## config.mk

```make
export PLATFORM = ihp-sg13g2
export DESIGN_NAME = scan_chain_responder
export DESIGN_NICKNAME = d
export VERILOG_FILES = /design/src/rtl/scan_chain_responder.sv
export SDC_FILE = /design/constraint.sdc
export NUM_CORES = 1
export LEC_CHECK = 0
export BUFFER_PORTS_ARGS = -buffer_cell sg13g2_buf_2
export CAP_MARGIN = 10
export CORE_MARGIN = 18
export CORE_UTILIZATION = 48
export CTS_CLUSTER_DIAMETER = 200
export DETAILED_ROUTE_END_ITERATION = 10
export PLACE_DENSITY_LB_ADDON = 0.25
export RECOVER_POWER = 50
export SKIP_CTS_REPAIR_TIMING = 1
export SYNTH_ARGS = -nofsm -noshare
export SYNTH_HDL_FRONTEND = slang
export SYNTH_SLANG_ARGS = --single-unit
```

## constraint.sdc

```tcl
create_clock -name clk -period 0.9 [get_ports clk]
set_clock_uncertainty 0.1 [all_clocks]
set_input_delay 0.09 -clock clk [delete_from_list [all_inputs] [get_ports clk]]
set_output_delay 0.09 -clock clk [all_outputs]
set_load 0.005 [all_outputs]
```

## src/rtl/scan_chain_responder.sv

```systemverilog
// One element of the multi-project scan chain: synchronises the chain signals into clk,
// shifts/captures a WIDTH-bit register, latches it to the user design, and forwards the chain.
module scan_chain_responder #(
   parameter int WIDTH       = 8,
   parameter int SYNC_STAGES = 2
) (
   input  logic             clk,
   input  logic             reset,
   input  logic             scan_clk_in,
   input  logic             scan_data_in,
   input  logic             scan_select_in,
   input  logic             latch_enable_in,
   output logic             scan_clk_out,
   output logic             scan_data_out,
   output logic             scan_select_out,
   output logic             latch_enable_out,
   output logic [WIDTH-1:0] module_data_in,
   input  logic [WIDTH-1:0] module_data_out,
   output logic [7:0]       shift_count
);

   localparam int LAST = SYNC_STAGES - 1;

   logic [SYNC_STAGES-1:0] clk_sync_q, clk_sync_d;
   logic [SYNC_STAGES-1:0] data_sync_q, data_sync_d;
   logic [SYNC_STAGES-1:0] sel_sync_q, sel_sync_d;
   logic [SYNC_STAGES-1:0] latch_sync_q, latch_sync_d;
   logic                   clk_prev_q, clk_prev_d;
   logic                   latch_prev_q, latch_prev_d;
   logic [WIDTH-1:0]       shift_reg_q, shift_reg_d;
   logic [WIDTH-1:0]       data_in_q, data_in_d;
   logic [7:0]             shift_count_q, shift_count_d;

   logic clk_s, data_s, sel_s, latch_s;
   logic clk_rise, latch_rise;

   // All four chain signals share the same depth so data/select stay aligned with the clock sample.
   assign clk_s   = clk_sync_q[LAST];
   assign data_s  = data_sync_q[LAST];
   assign sel_s   = sel_sync_q[LAST];
   assign latch_s = latch_sync_q[LAST];

   assign clk_rise   = clk_s & ~clk_prev_q;
   assign latch_rise = latch_s & ~latch_prev_q;

   always_comb begin
      clk_sync_d    = {clk_sync_q[LAST-1:0], scan_clk_in};
      data_sync_d   = {data_sync_q[LAST-1:0], scan_data_in};
      sel_sync_d    = {sel_sync_q[LAST-1:0], scan_select_in};
      latch_sync_d  = {latch_sync_q[LAST-1:0], latch_enable_in};
      clk_prev_d    = clk_s;
      latch_prev_d  = latch_s;
      shift_reg_d   = shift_reg_q;
      data_in_d     = data_in_q;
      shift_count_d = shift_count_q;

      if (clk_rise) begin
         if (sel_s) begin
            shift_reg_d = module_data_out;
         end else begin
            shift_reg_d = {shift_reg_q[WIDTH-2:0], data_s};
            if (shift_count_q != 8'hFF) begin
               shift_count_d = shift_count_q + 8'd1;
            end
         end
      end

      // A coincident latch sees the pre-shift register and overrides the count.
      if (latch_rise) begin
         data_in_d     = shift_reg_q;
         shift_count_d = 8'd0;
      end
   end

   always_ff @(posedge clk) begin
      if (reset) begin
         clk_sync_q    <= '0;
         data_sync_q   <= '0;
         sel_sync_q    <= '0;
         latch_sync_q  <= '0;
         clk_prev_q    <= 1'b0;
         latch_prev_q  <= 1'b0;
         shift_reg_q   <= '0;
         data_in_q     <= '0;
         shift_count_q <= 8'd0;
      end else begin
         clk_sync_q    <= clk_sync_d;
         data_sync_q   <= data_sync_d;
         sel_sync_q    <= sel_sync_d;
         latch_sync_q  <= latch_sync_d;
         clk_prev_q    <= clk_prev_d;
         latch_prev_q  <= latch_prev_d;
         shift_reg_q   <= shift_reg_d;
         data_in_q     <= data_in_d;
         shift_count_q <= shift_count_d;
      end
   end

   assign scan_clk_out     = clk_s;
   assign scan_select_out  = sel_s;
   assign latch_enable_out = latch_s;
   assign scan_data_out    = shift_reg_q[WIDTH-1];
   assign module_data_in   = data_in_q;
   assign shift_count      = shift_count_q;

endmodule

```

## Word-level counts from Yosys, hierarchy flattened

Index checks and enable logic that the tools add are counted.

- Register bits: 34
- Bits of input ports: 14
- Output and inout port bits: 20
- Word-level logic and storage cells: 19

- Add/sub/neg operators: 1
- Equal/unequal tests: 1
- Mux-type cells: 1
- Bitwise operators: 5
- Reductions and logical operators: 2

Operator list:

| cell | number |
|---|---|
| $add A8 B1 Y8 const B | 1 |
| $mux W8 | 1 |
| $ne A8 B8 Y1 const B | 1 |
| $not A1 Y1 | 3 |
| $reduce_and A3 Y1 | 1 |
| $and A1 B1 Y1 | 2 |
| $reduce_or A2 Y1 | 1 |

## Depth between registers and ports, before layout

Gate-level depths: netlist of run 1.

- Word-level depth: 3
- Mapped depth: 5
- Depth with buffers taken out: 4

## Least setup slack after synthesis of run 1

No wires, ideal clock.

- Path type: register to register
- Start: reg shift_count_q[0] (netlist: shift_count[0])
- End: reg shift_count_q[6] (netlist: shift_count[6])
- Library setup time: 0.124 ns
- Data arrival time: 0.769 ns
- Data required time: 0.676 ns
- Slack: -0.093 ns
- Cell stages (with the launch flop): 5
- Path buffers: 0
- Period minus slack after synthesis: 0.993 ns
- Cells stage by stage: dfrbpq_1 > nand2_1 > nor4_2 > and4_1 > nor3_1

- Cells in the longest elaborated chain, start to end: 2
- Elaborated cells on any way between the ends: 3
- Classes of those cells: 1 x add/sub; 1 x eq/ne; 1 x reduce/logical

RTL lines:

| item | RTL line | text |
|---|---|---|
| start, declared | 32 | `logic [7:0] shift_count_q, shift_count_d;` |
| start signal, assigned | 95 | `shift_count_q <= shift_count_d;` |
| parallel branches: the longest is 2 deep, another holds $add A8 B1 Y8 | - |  |

Several ways; the timed one is not identified.
A chain may end at the register's enable or synchronous reset.

## Worst setup path after layout of run 1

- Start: reg clk_prev_q
- End: reg shift_count_q[6] (netlist: shift_count[6])

- Cells in the longest elaborated chain, start to end: 3

RTL lines:

| item | RTL line | text |
|---|---|---|
| start, declared | 28 | `logic clk_prev_q, clk_prev_d;` |
| start signal, assigned | 91 | `clk_prev_q <= clk_prev_d;` |
| $not A1 Y1 | 43 | `assign clk_rise = clk_s & ~clk_prev_q;` |
| $and A1 B1 Y1 | 43 |  |
| $reduce_and A3 Y1 (no line) | - |  |

Every way passes these cells.

==> tab_implementation.tex, run 1 <==
\begin{tabular}{lr}
\hline
Metric & Value \\
\hline
\multicolumn{2}{l}{\textbf{Synth}} \\
\quad Synthesized flop and latch total & 34 \\
\quad Simple-gate share of the synthesized area & 0.255 \\
\quad Area fraction in compound gates after synthesis & 0.0597 \\
\quad Post-Synthesis Cells & 148 \\
\quad Sequential-to-total area share from yosys stat & 0.609 \\
\quad Most used flip-flop cell after synthesis & sg13g2\_dfrbpq\_1 \\
\quad Main area contributors after synthesis & sg13g2\_dfrbpq\_1, sg13g2\_mux2\_1, sg13g2\_nor2\_1 \\
\quad Total of warnings raised by yosys & 1 \\
\quad Cell Area, Synth & 2730 sq um \\
\quad Largest family of logic cells by synthesized area & simple AND/OR/NAND/NOR gates \\
\quad Multiplexer area fraction after synthesis & 0.0531 \\
\quad Number of different library cells in the post-synthesis netlist & 20 \\
\quad Top cell type by total area after synthesis & sg13g2\_dfrbpq\_1 \\
\quad Area share of the largest cell type after synthesis & 0.609 \\
\quad Synthesized-area fraction occupied by xor and xnor cells & 0 \\
\quad Average instance area after synthesis & 18.5 sq um \\
\multicolumn{2}{l}{\textbf{Outcome}} \\
\quad Failing checks & negative setup slack \\
\quad Result of the run & finished with violations \\
\multicolumn{2}{l}{\textbf{Worst setup path}} \\
\quad Startpoint kind of the worst setup timing path & flip-flop \\
\quad Biggest fanout along the worst timing path & 5 \\
\quad Number of buffer and inverter instances along the worst setup path & 1 \\
\quad Cell Chain, Critical Path & nand2b\_2 > nor4\_2 > buf\_2 > and4\_1 > nor3\_2 \\
\quad Critical path's top delay family & simple AND/OR/NAND/NOR gates \\
\quad Largest stage delay on the critical path & 180 ps \\
\quad Endpoint required time on the critical path & between 900 and 1000 ps \\
\quad Type of the setup path with the least slack & reg -> reg \\
\quad Cell with the largest stage delay on the worst path & sg13g2\_dfrbpq\_1 \\
\quad Endpoint class of the critical path & flip-flop \\
\quad Arrival time of data at the critical path endpoint & 1000 ps \\
\multicolumn{2}{l}{\textbf{Final layout}} \\
\quad Antenna diodes & 0 \\
\quad Sequential cell area in the final layout & roughly 1700 sq um \\
\quad Cell Count, Final, Fillers Out & 257 \\
\quad NumNets Final & 267 \\
\quad Fraction of final layout cells with drive strength greater than 1 & 0.237 \\
\quad Leading cell type in the layout, fill and taps excluded & sg13g2\_tiehi \\
\quad Number of filler instances in the final layout & 260 \\
\quad Area delta synth->final & 39.3\% \\
\quad Combined area of the multi-input logic cells & 1080 sq um \\
\quad Leading cell types in the layout, fill and taps excluded & sg13g2\_tiehi, sg13g2\_buf\_1, sg13g2\_dfrbpq\_1 \\
\multicolumn{2}{l}{\textbf{Clock tree}} \\
\quad Clock insertion delay at the later pin of the skew report & 220 ps \\
\quad Root Buffer & sg13g2\_buf\_4 \\
\quad Clock tree from TritonCTS & done \\
\quad Number of buffers inserted during clock tree synthesis & 9 \\
\quad Clock-pin transition on the worst setup and hold timing paths & 40 ps \\
\quad Clock tree sinks & 34 \\
\quad CTS H-Tree Depth & 3 \\
\quad Clock buffer depth & 2 \\
\multicolumn{2}{l}{\textbf{Place}} \\
\quad Estimated wirelength of the detail-placed design & 3810 um \\
\quad Number of instances in the placed design & $\sim$230 \\
\quad Port Buffers & 33 \\
\quad Worst slack, placed & -108 ps \\
\quad RD Place Congestion & roughly 0.46 \\
\multicolumn{2}{l}{\textbf{GRT}} \\
\quad Initial antenna violation count & 0 \\
\quad Largest net degree at the start of global routing & 9 \\
\quad Overall global routing resource usage & 0.0599 \\
\quad Wire length of the first global-routing pass & slightly below 8000 um \\
\quad Number of global-route vias before repair & 1217 \\
\quad Global-route congestion overflow total & 0 \\
\multicolumn{2}{l}{\textbf{STA}} \\
\quad Final count of pins violating max slew & 0 \\
\quad Setup-failing EPs final & 8 \\
\quad Worst-margin pin slew & between 200 and 250 ps \\
\quad Pins over their fanout limit & 0 \\
\quad Max-slew headroom at the worst pin & 0.912 \\
\quad RSZ-0062 raised after global routing & yes \\
\quad Setup WS post-layout & -99.0 ps \\
\quad Final count of hold timing violations & 0 \\
\quad Total Negative Setup Slacks & -411 ps \\
\quad Final critical path time including I/O delays and setup & 999 ps \\
\quad Final cycle utilization of the critical path & 1.11 \\
\quad Max Freq & 1000 MHz \\
\multicolumn{2}{l}{\textbf{Power and ir drop}} \\
\quad VDD IR-drop max & 7.67 mV \\
\quad Comb power frac & 0.058 \\
\quad Sequential share of power & 0.693 \\
\quad Clock power share & 0.249 \\
\quad Power density normalized to cell area & $\sim$800 nW/um\^{}2 \\
\quad Leak & $\sim$120 nW \\
\quad Design Power & 3.04 mW \\
\quad Proportion of total power due to net switching & 0.155 \\
\quad Int Power & $\sim$2.6 mW \\
\quad Switching pwr & 0.471 mW \\
\multicolumn{2}{l}{\textbf{Detailed routing}} \\
\quad Drt first pass iters & 4 \\
\quad Post-DR vias/cell & roughly 5.0 \\
\quad Total number of vias & 1285 \\
\quad Highest metal layer with signal wires & Metal4 \\
\quad Number of routed nets with antenna violations & 0 \\
\quad Detailed-routed wire length on Metal3 & 1930 um \\
\quad Number of DRC violations after detailed-routing iteration 0 & a little over 90 \\
\quad DRC violation count after routing & 0 \\
\quad WL Metal4 & 117 um \\
\quad Average detailed-routed wire length per instance & just over 20 um \\
\quad Metal2 WL & 3160 um \\
\quad Detailed Route WL & 5200 um \\
\multicolumn{2}{l}{\textbf{Floorplan}} \\
\quad Tapcell Cnt & 0 \\
\quad Die Y & around 110 um \\
\quad Placement Rows & 19 \\
\quad Number of primary I/O pins & 34 \\
\quad Horizontal die dimension & 111 um \\
\quad Starting utilization of the core area & 0.508 \\
\quad Core footprint & roughly 5400 sq um \\
\quad Die area & between 10000 and 15000 sq um \\
\multicolumn{2}{l}{\textbf{Run}} \\
\quad Max capacitance violation total & 0 \\
\multicolumn{2}{l}{\textbf{Worst hold path}} \\
\quad Class of the most critical hold timing path & in -> reg \\
\hline
\end{tabular}
-- area by class of cell --
cell class,count,share of cell area
Clock buffer,9,0.0343
Clock inverter,6,0.00858
Inverter,2,0.00286
Multi-Input combinational cell,105,0.284
Sequential cell,34,0.440
Tie cell,34,0.0648
Timing Repair Buffer,67,0.166
-- worst min-delay path: stages --
cell and delay (ps):
sg13g2_buf_2 60, sg13g2_mux2_1 110, sg13g2_nor2_1 60, sg13g2_nor3_1 40
-- registers in the layout, summed over array words and instances (netlist names) --
register        flops
latch_sync_q        2
latch_prev_q        1
shift_count         8
clk_sync_q          2
data_sync_q         2
sel_sync_q          2
shift_reg_q         8
module_data_in      8
clk_prev_q          1
-- Yosys cell counts (all sizes together), types with 4 or more instances --
master	instances
nand3	4
nand2	17
nor3	13
mux2	8
o21ai	4
a21oi	14
dfrbpq	34
nor2b	14
buf	6
nor2	19
nand2b	5
-- final timing paths --
check	end	cells after the start	slack (ps)	startpoint
max	shift_count[6]	5	-100	clk_prev_q
min	shift_reg_q[3]	4	60	module_data_out[3]
min reg2reg	clk_sync_q[1]	1	160	clk_sync_q[0]
max reg2reg	shift_count[6]	5	-100	clk_prev_q
-- power by group through the flow --
stage / Clock (mW) / Sequential [mW] / Combinational (mW)
after global routing: 0.847 / 2.11 / 0.195
final: 0.756 / 2.11 / 0.177
after floorplan: 0 / 2.12 / 0.0892
after detailed placement: 0 / 2.13 / 0.145
after CTS: 0.775 / 2.10 / 0.145
after global placement: 0 / 2.13 / 0.141
-- cell families after synthesis --
logic type | after synthesis
flops | 34
simple gates | 79
other cells | 1
mux | 8
compound gates | 18
buf+inv | 8
-- per-layer routing --
layer   vias to the layer above  GRT usage
Metal5                        -          0
Metal3                       22     0.0780
Metal4                        0          0
Metal1                      705          -
Metal2                      558      0.174
-- metrics by stage --
step	hold slack (ps)	cell area, sq um	util
after floorplan	80.1	2990	-
after global placement	144	3420	0.635
after detailed placement	145	3420	0.635
after CTS	-92.0	3580	0.666
after global routing	42.5	3810	0.708
final	55.0	3810	0.708
(Power assumes the default switching activity.)
==> run 2: changes to the inputs <==
--- a/config.mk
+++ b/config.mk
@@ -12,7 +12,7 @@
 export CTS_CLUSTER_DIAMETER = 200
 export DETAILED_ROUTE_END_ITERATION = 10
 export PLACE_DENSITY_LB_ADDON = 0.25
-export RECOVER_POWER = 50
+export RECOVER_POWER = 25
 export SKIP_CTS_REPAIR_TIMING = 1
 export SYNTH_ARGS = -nofsm -noshare
 export SYNTH_HDL_FRONTEND = slang
==> run 2 against run 1 <==
  * The run still ends with negative setup slack unresolved
  * Final cell count stayed put
  * Clock-buffer cell count unchanged
  * Wire length up 0.25%
  * Worst hold slack got worse by 0.80 ps
  * Via count up 0.16%
  * Setup slack worse by 0.58 ps
  * Largest cell class unchanged
==> tab_implementation.tex, run 2 (same netlist as run 1, synthesis figures left out) <==
\begin{tabular}{lr}
\hline
Metric & Value \\
\hline
\multicolumn{2}{l}{\textbf{Power and ir drop}} \\
\quad Leak & 119 nW (+0.60\%) \\
\quad Power density normalized to cell area & 795 nW/um\^{}2 (-0.32\%) \\
\quad Int Power & 2.57 mW (about the same) \\
\quad Clock power share & 0.249 (about the same) \\
\quad VDD IR-drop max & 7.75 mV (+0.97\%) \\
\quad Switching pwr & 0.472 mW (+0.25\%) \\
\quad Comb power frac & 0.058 (about the same) \\
\quad Proportion of total power due to net switching & 0.155 (+0.000300) \\
\quad Sequential share of power & 0.693 (about the same) \\
\multicolumn{2}{l}{\textbf{Floorplan}} \\
\quad Core footprint & 5380 sq um (unchanged) \\
\quad Starting utilization of the core area & 0.508 (unchanged) \\
\quad Horizontal die dimension & 111 um (unchanged) \\
\quad Placement Rows & 19 (unchanged) \\
\quad Tapcell Cnt & 0 (unchanged) \\
\quad Die Y & 111 um (unchanged) \\
\quad Number of primary I/O pins & 34 (unchanged) \\
\quad Die area & 12400 sq um (unchanged) \\
\multicolumn{2}{l}{\textbf{STA}} \\
\quad Max-slew headroom at the worst pin & 0.910 (-0.00190) \\
\quad Setup WS post-layout & -99.5 ps (-0.582 ps) \\
\quad Max Freq & 1000 MHz (about the same) \\
\quad Final count of pins violating max slew & 0 (unchanged) \\
\quad Final worst hold slack & 54.2 ps (-0.805 ps) \\
\quad Final cycle utilization of the critical path & 1.11 (about the same) \\
\quad Final critical path time including I/O delays and setup & 1000 ps (+0.582 ps) \\
\quad Final count of hold timing violations & 0 (unchanged) \\
\quad Pins over their fanout limit & 0 (unchanged) \\
\quad Setup-failing EPs final & 8 (unchanged) \\
\quad RSZ-0062 raised after global routing & yes \\
\quad Worst-margin pin slew & 225 ps (+4.76 ps) \\
\multicolumn{2}{l}{\textbf{Outcome}} \\
\quad Result of the run & finished with violations \\
\quad Failing checks & negative setup slack \\
\multicolumn{2}{l}{\textbf{Detailed routing}} \\
\quad Total number of vias & 1287 (+0.16\%) \\
\quad Number of DRC violations after detailed-routing iteration 0 & 80 (-12\%) \\
\quad Detailed Route WL & 5220 um (+0.25\%) \\
\quad WL Metal4 & 92 um (-21\%) \\
\quad Drt first pass iters & 4 (unchanged) \\
\quad Metal2 WL & 3180 um (+0.89\%) \\
\quad Number of routed nets with antenna violations & 0 (unchanged) \\
\quad Average detailed-routed wire length per instance & 20.3 um (+0.25\%) \\
\quad DRC violation count after routing & 0 (unchanged) \\
\quad Post-DR vias/cell & 5.01 (+0.16\%) \\
\quad Detailed-routed wire length on Metal3 & 1940 um (+0.47\%) \\
\multicolumn{2}{l}{\textbf{Final layout}} \\
\quad Leading cell type in the layout, fill and taps excluded & sg13g2\_buf\_2 \\
\quad Leading cell types in the layout, fill and taps excluded & sg13g2\_buf\_2, sg13g2\_tiehi, sg13g2\_dfrbpq\_1 \\
\quad Combined area of the multi-input logic cells & 1080 sq um (unchanged) \\
\quad Fraction of final layout cells with drive strength greater than 1 & 0.268 (+0.0311) \\
\quad Number of filler instances in the final layout & 256 (-1.5\%) \\
\quad Cell Count, Final, Fillers Out & 257 (unchanged) \\
\quad NumNets Final & 267 (unchanged) \\
\quad Antenna diodes & 0 (unchanged) \\
\quad Sequential cell area in the final layout & 1670 sq um (unchanged) \\
\quad Area delta synth->final & 39.8\% \\
\multicolumn{2}{l}{\textbf{Clock tree}} \\
\quad Clock tree sinks & 34 (unchanged) \\
\quad Clock insertion delay at the later pin of the skew report & 220 ps (about the same) \\
\quad Number of buffers inserted during clock tree synthesis & 9 (unchanged) \\
\quad CTS H-Tree Depth & 3 (unchanged) \\
\quad Clock buffer depth & 2 (unchanged) \\
\quad Clock-pin transition on the worst setup and hold timing paths & 40 ps (about the same) \\
\quad Root Buffer & sg13g2\_buf\_4 \\
\quad Clock tree from TritonCTS & done \\
\multicolumn{2}{l}{\textbf{Place}} \\
\quad RD Place Congestion & 0.465 (unchanged) \\
\quad Port Buffers & 33 (unchanged) \\
\quad Worst slack, placed & -108 ps (unchanged) \\
\quad Number of instances in the placed design & 232 (unchanged) \\
\quad Estimated wirelength of the detail-placed design & 3810 um (unchanged) \\
\multicolumn{2}{l}{\textbf{Run}} \\
\quad Max capacitance violation total & 0 (unchanged) \\
\multicolumn{2}{l}{\textbf{GRT}} \\
\quad Global-route congestion overflow total & 0 (unchanged) \\
\quad Wire length of the first global-routing pass & 7780 um (unchanged) \\
\quad Initial antenna violation count & 0 (unchanged) \\
\quad Number of global-route vias before repair & 1217 (unchanged) \\
\quad Overall global routing resource usage & 0.0599 (unchanged) \\
\quad Largest net degree at the start of global routing & 9 (unchanged) \\
\multicolumn{2}{l}{\textbf{Worst setup path}} \\
\quad Type of the setup path with the least slack & reg -> reg \\
\quad Startpoint kind of the worst setup timing path & flip-flop \\
\quad Endpoint class of the critical path & flip-flop \\
\quad Endpoint required time on the critical path & 910 ps (about the same) \\
\quad Arrival time of data at the critical path endpoint & 1010 ps (about the same) \\
\quad Biggest fanout along the worst timing path & 5 (unchanged) \\
\multicolumn{2}{l}{\textbf{Worst hold path}} \\
\quad Class of the most critical hold timing path & in -> reg \\
\hline
\end{tabular}
## run 2: cell types whose count changed in the layout (fill, tap and decap cells not counted)
| cell | previous run | this run |
|---|---|---|
| sg13g2_buf_1 | 31 | 23 |
| sg13g2_buf_2 | 28 | 36 |
## run 2: power by group through the flow
stage	sequential [mW]	combinational [mW]	clock, mW
detailed placement	2.13	0.145	0
finish	2.11	0.177	0.757
CTS	2.10	0.145	0.775
global route	2.11	0.196	0.847
floorplan	2.12	0.0892	0
global placement	2.13	0.141	0
## run 2: per-layer routing
layer / up-vias / GRT usage / part of all wire
Metal1: 706 / - / -
Metal2: 565 / 0.174 / 0.61
Metal3: 16 / 0.0780 / 0.37
Metal4: 0 / 0 / 0.018
Metal5: - / 0 / 0
## run 2: worst max-delay path, stage by stage, from the launching register on
cell and delay, ps:
sg13g2_dfrbpq_1 180, sg13g2_nand2b_2 120, sg13g2_nor4_2 140, sg13g2_buf_2 130
sg13g2_and4_1 180, sg13g2_nor3_2 30
## run 2: layout make-up
cell class	count	area share
multi-input cells	105	0.283
clock buffers	9	0.0342
clock inverters	6	0.00854
flip-flops and latches	34	0.438
inverters	2	0.00285
repair buffers	67	0.169
tie cells	34	0.0645
## run 2: stage by stage
stage | power (mW) | util | setup TNS [ps] | area, sq um
after floorplan | 2.21 | - | -41.2 | 2990
after global placement | 2.27 | 0.635 | -340 | 3420
after detailed placement | 2.27 | 0.635 | -667 | 3420
after CTS | 3.02 | 0.666 | -951 | 3580
after global routing | 3.15 | 0.711 | -949 | 3820
final | 3.04 | 0.711 | -412 | 3820
## run 2: final timing paths
kind / startpoint / end / slack (ps) / cells after the start
worst min-delay path: module_data_out[3] / shift_reg_q[3] / 50 / 4
worst min register to register: clk_sync_q[0] / clk_sync_q[1] / 160 / 1
worst max-delay path: clk_prev_q / shift_count[6] / -100 / 5
worst max register to register: clk_prev_q / shift_count[6] / -100 / 5
==> run 3: changes to the inputs <==
--- a/config.mk
+++ b/config.mk
@@ -5,6 +5,7 @@
 export SDC_FILE = /design/constraint.sdc
 export NUM_CORES = 1
 export LEC_CHECK = 0
+export ABC_AREA = 1
 export BUFFER_PORTS_ARGS = -buffer_cell sg13g2_buf_2
 export CAP_MARGIN = 10
 export CORE_MARGIN = 18
==> run 3 against run 2 <==
  * The run still ends with negative setup slack unresolved
  * Sequential share of layout area is 1.7 points lower
  * Critical path depth is 2 higher
  * Register-to-register slack got worse by 120 ps
  * Synthesized cell count is 4.1% higher
  * Wire length shrank 1.6%
  * Maximum frequency down 11%
  * Clock power fell by 2%
  * Global-route usage down 0.21 points
  * Utilization grew 2.7 points
  * Combinational power is 21% higher
  * Worst hold slack better by 6.5 ps
  * Via count is 3.0% higher
  * Largest cell class unchanged
  * Largest power group unchanged
  * Highest routed layer unchanged
==> tab_implementation.tex, run 3 <==
\begin{tabular}{lr}
\hline
Metric & Value \\
\hline
\multicolumn{2}{l}{\textbf{Final layout}} \\
\quad Leading cell types in the layout, fill and taps excluded & sg13g2\_buf\_2, sg13g2\_tiehi, sg13g2\_dfrbpq\_1 \\
\quad NumNets Final & 283 (+6.0\%) \\
\quad Number of filler instances in the final layout & 241 (-5.9\%) \\
\quad Core occupancy in the finished layout & 0.738 (+0.0270) \\
\quad Leading cell type in the layout, fill and taps excluded & sg13g2\_buf\_2 \\
\quad Area delta synth->final & 46.4\% \\
\quad Fraction of final layout cells with drive strength greater than 1 & 0.278 (+0.00991) \\
\quad Antenna diodes & 0 (unchanged) \\
\multicolumn{2}{l}{\textbf{Clock tree}} \\
\quad Number of buffers inserted during clock tree synthesis & 9 (unchanged) \\
\quad Clock-pin transition on the worst setup and hold timing paths & 40 ps (about the same) \\
\quad Clock tree from TritonCTS & done \\
\quad Clock insertion delay at the later pin of the skew report & 220 ps (about the same) \\
\quad CTS H-Tree Depth & 3 (unchanged) \\
\quad Root Buffer & sg13g2\_buf\_4 \\
\quad Clock tree sinks & 34 (unchanged) \\
\quad Clock buffer depth & 2 (unchanged) \\
\multicolumn{2}{l}{\textbf{GRT}} \\
\quad Global-route congestion overflow total & 0 (unchanged) \\
\quad Wire length of the first global-routing pass & 7770 um (-0.10\%) \\
\quad Number of global-route vias before repair & 1323 (+8.7\%) \\
\quad Largest net degree at the start of global routing & 9 (unchanged) \\
\quad Overall global routing resource usage & 0.0578 (-0.00207) \\
\quad Initial antenna violation count & 0 (unchanged) \\
\multicolumn{2}{l}{\textbf{Detailed routing}} \\
\quad Number of DRC violations after detailed-routing iteration 0 & 62 (-23\%) \\
\quad Total number of vias & 1326 (+3.0\%) \\
\quad Detailed Route WL & 5130 um (-1.6\%) \\
\quad Metal2 WL & 2950 um (-7.4\%) \\
\quad WL Metal4 & 79 um (-14\%) \\
\quad Drt first pass iters & 4 (unchanged) \\
\quad Detailed-routed wire length on Metal3 & 2100 um (+8.4\%) \\
\quad Number of routed nets with antenna violations & 0 (unchanged) \\
\quad DRC violation count after routing & 0 (unchanged) \\
\quad Highest metal layer with signal wires & Metal4 \\
\quad Post-DR vias/cell & 4.86 (-3.0\%) \\
\quad Average detailed-routed wire length per instance & 18.8 um (-7.4\%) \\
\multicolumn{2}{l}{\textbf{Worst setup path}} \\
\quad Worst reg2reg startpoint & shift\_count[0] \\
\quad Cell with the largest stage delay on the worst path & sg13g2\_dfrbpq\_2 \\
\quad Endpoint required time on the critical path & 890 ps (-20 ps) \\
\quad Critical path endpoint & shift\_count[4] \\
\quad Largest stage delay on the critical path & 190 ps (about the same) \\
\quad Critical path origin & shift\_count[0] \\
\quad Cell Chain, Critical Path & nand3\_1 > nor3\_2 > nand4\_1 > buf\_4 > nand2\_2 > nand2\_1 > a21oi\_1 \\
\quad Biggest fanout along the worst timing path & 5 (unchanged) \\
\quad Type of the setup path with the least slack & reg -> reg \\
\quad Arrival time of data at the critical path endpoint & 1110 ps (+100 ps) \\
\quad Worst R2R Setup Slack & -220 ps (-120 ps) \\
\quad Endpoint class of the critical path & flip-flop \\
\quad Startpoint kind of the worst setup timing path & flip-flop \\
\quad Path length in cells of the critical path & 7 (+2) \\
\quad Critical path's top delay family & simple AND/OR/NAND/NOR gates \\
\quad Length in cells of the worst reg-to-reg path & 7 (+2) \\
\quad Number of buffer and inverter instances along the worst setup path & 1 (unchanged) \\
\quad Capture point of the worst reg-to-reg path & shift\_count[4] \\
\multicolumn{2}{l}{\textbf{STA}} \\
\quad Final critical path time including I/O delays and setup & 1120 ps (+119 ps) \\
\quad Final worst hold slack & 60.7 ps (+6.49 ps) \\
\quad Worst-margin pin slew & 203 ps (-21.7 ps) \\
\quad Setup WS post-layout & -219 ps (-119 ps) \\
\quad Final cycle utilization of the critical path & 1.24 (+0.132) \\
\quad Setup-failing EPs final & 8 (unchanged) \\
\quad Pins over their fanout limit & 0 (unchanged) \\
\quad Final count of hold timing violations & 0 (unchanged) \\
\quad RSZ-0062 raised after global routing & yes \\
\quad Final count of pins violating max slew & 0 (unchanged) \\
\quad Max-slew headroom at the worst pin & 0.919 (+0.00866) \\
\quad Max Freq & 894 MHz (-11\%) \\
\multicolumn{2}{l}{\textbf{Place}} \\
\quad RD Place Congestion & 0.477 (+2.7\%) \\
\quad Worst slack, placed & -189 ps (-80.8 ps) \\
\quad Estimated wirelength of the detail-placed design & 3900 um (+2.3\%) \\
\quad Port Buffers & 33 (unchanged) \\
\multicolumn{2}{l}{\textbf{Synth}} \\
\quad Cell Area, Synth & 2710 sq um (-0.86\%) \\
\quad Synthesized flop and latch total & 34 (unchanged) \\
\quad Most used flip-flop cell after synthesis & sg13g2\_dfrbpq\_1 \\
\quad Top cell type by total area after synthesis & sg13g2\_dfrbpq\_1 \\
\quad Area share of the largest cell type after synthesis & 0.614 (+0.00530) \\
\quad Most frequent cell after synthesis & sg13g2\_dfrbpq\_1 \\
\quad Number of different library cells in the post-synthesis netlist & 18 (-10\%) \\
\quad Most numerous cell types in the synthesized netlist & sg13g2\_dfrbpq\_1, sg13g2\_a21oi\_1, sg13g2\_inv\_1 \\
\quad Total of warnings raised by yosys & 1 (unchanged) \\
\quad Sequential-to-total area share from yosys stat & 0.614 (+0.00530) \\
\quad Post-Synthesis Cells & 154 (+4.1\%) \\
\quad Main area contributors after synthesis & sg13g2\_dfrbpq\_1, sg13g2\_a21oi\_1, sg13g2\_nand2\_1 \\
\quad Average instance area after synthesis & 17.6 sq um (-4.7\%) \\
\multicolumn{2}{l}{\textbf{Floorplan}} \\
\quad Placement Rows & 19 (unchanged) \\
\quad Die Y & 111 um (-0.29\%) \\
\quad Number of primary I/O pins & 34 (unchanged) \\
\quad Die area & 12400 sq um (-0.58\%) \\
\quad Starting utilization of the core area & 0.504 (-0.00439) \\
\quad Core footprint & 5380 sq um (unchanged) \\
\quad Horizontal die dimension & 111 um (-0.29\%) \\
\quad Tapcell Cnt & 0 (unchanged) \\
\multicolumn{2}{l}{\textbf{Power and ir drop}} \\
\quad Design Power & 3.08 mW (+1.2\%) \\
\quad Power density normalized to cell area & 776 nW/um\^{}2 (-2.5\%) \\
\quad VDD IR-drop max & 4.94 mV (-36\%) \\
\quad Leak & 114 nW (-3.6\%) \\
\multicolumn{2}{l}{\textbf{Run}} \\
\quad Max capacitance violation total & 0 (unchanged) \\
\multicolumn{2}{l}{\textbf{Outcome}} \\
\quad Failing checks & negative setup slack \\
\quad Result of the run & finished with violations \\
\multicolumn{2}{l}{\textbf{Worst hold path}} \\
\quad Class of the most critical hold timing path & in -> reg \\
\hline
\end{tabular}
run 3: changes by cell type after synthesis, moves of 4 or more:
cell,change
sg13g2_a221oi_1,+7
sg13g2_a21oi_1,+11
sg13g2_o21ai_1,+6
sg13g2_mux2_1,-8
sg13g2_inv_1,+17
sg13g2_nor2_1,-10
sg13g2_nand2b_1,-4
sg13g2_nor2b_1,-5
sg13g2_nor3_1,-13
run 3: per-stage QoR:
step                      instances  TNS (ps)  instance area (sq um)
final                           273     -1450                   3970
after global routing            273     -2630                   3970
after CTS                       258     -1500                   3640
after detailed placement        243     -1320                   3480
after global placement          243      -731                   3480
after floorplan                 187      -947                   2960
run 3: power by group:
group | switching (mW) | internal, mW | total [mW]
combinational | 0.101 | 0.113 | 0.214
clock | 0.355 | 0.386 | 0.741
sequential | 0.0170 | 2.11 | 2.12
total | 0.473 | 2.60 | 3.08
run 3: worst register-to-register path, stage delays in order, from the launching register on:
cell             delay (ps)
sg13g2_dfrbpq_2         190
sg13g2_nand3_1          130
sg13g2_nor3_2           130
sg13g2_nand4_1          130
sg13g2_buf_4            120
sg13g2_nand2_2           60
sg13g2_nand2_1           60
sg13g2_a21oi_1           70
run 3: layer usage:
metal / GRT usage / up-vias
Metal1: - / 740
Metal2: 0.151 / 570
Metal3: 0.0885 / 16
Metal4: 0 / 0
Metal5: 0 / -
run 3: kinds of logic (layout without fill, tap and decap cells):
logic type,after synthesis,after routing,share of synthesized area
buffers and inverters,26,112,0.0636
AND/OR/NAND/NOR,48,48,0.149
AO/OA/AOI/OAI,42,42,0.155
flip-flops,34,34,0.614
other,1,34,0.00268
XOR/XNOR,3,3,0.0161
run 3: how the worst min path moves through the flow:
stage,startpoint,to,cells past startpoint
global placement,scan_data_in,data_sync_q[0],2
detailed placement,latch_enable_in,latch_sync_q[0],2
finish,reset,module_data_in[6],4
floorplan,scan_clk_in,clk_sync_q[0],1
CTS,scan_select_in,sel_sync_q[0],2
global route,reset,shift_count[6],4
run 3: layout make-up:
type / count / area [sq um] / area share
flip-flops and latches: 34 / 1670 / 0.421
clock inverters: 6 / 32.7 / 0.00823
clock buffers: 9 / 131 / 0.0329
multi-input cells: 93 / 920 / 0.232
inverters: 20 / 116 / 0.0293
tie cells: 34 / 247 / 0.0622
repair buffers: 77 / 851 / 0.214
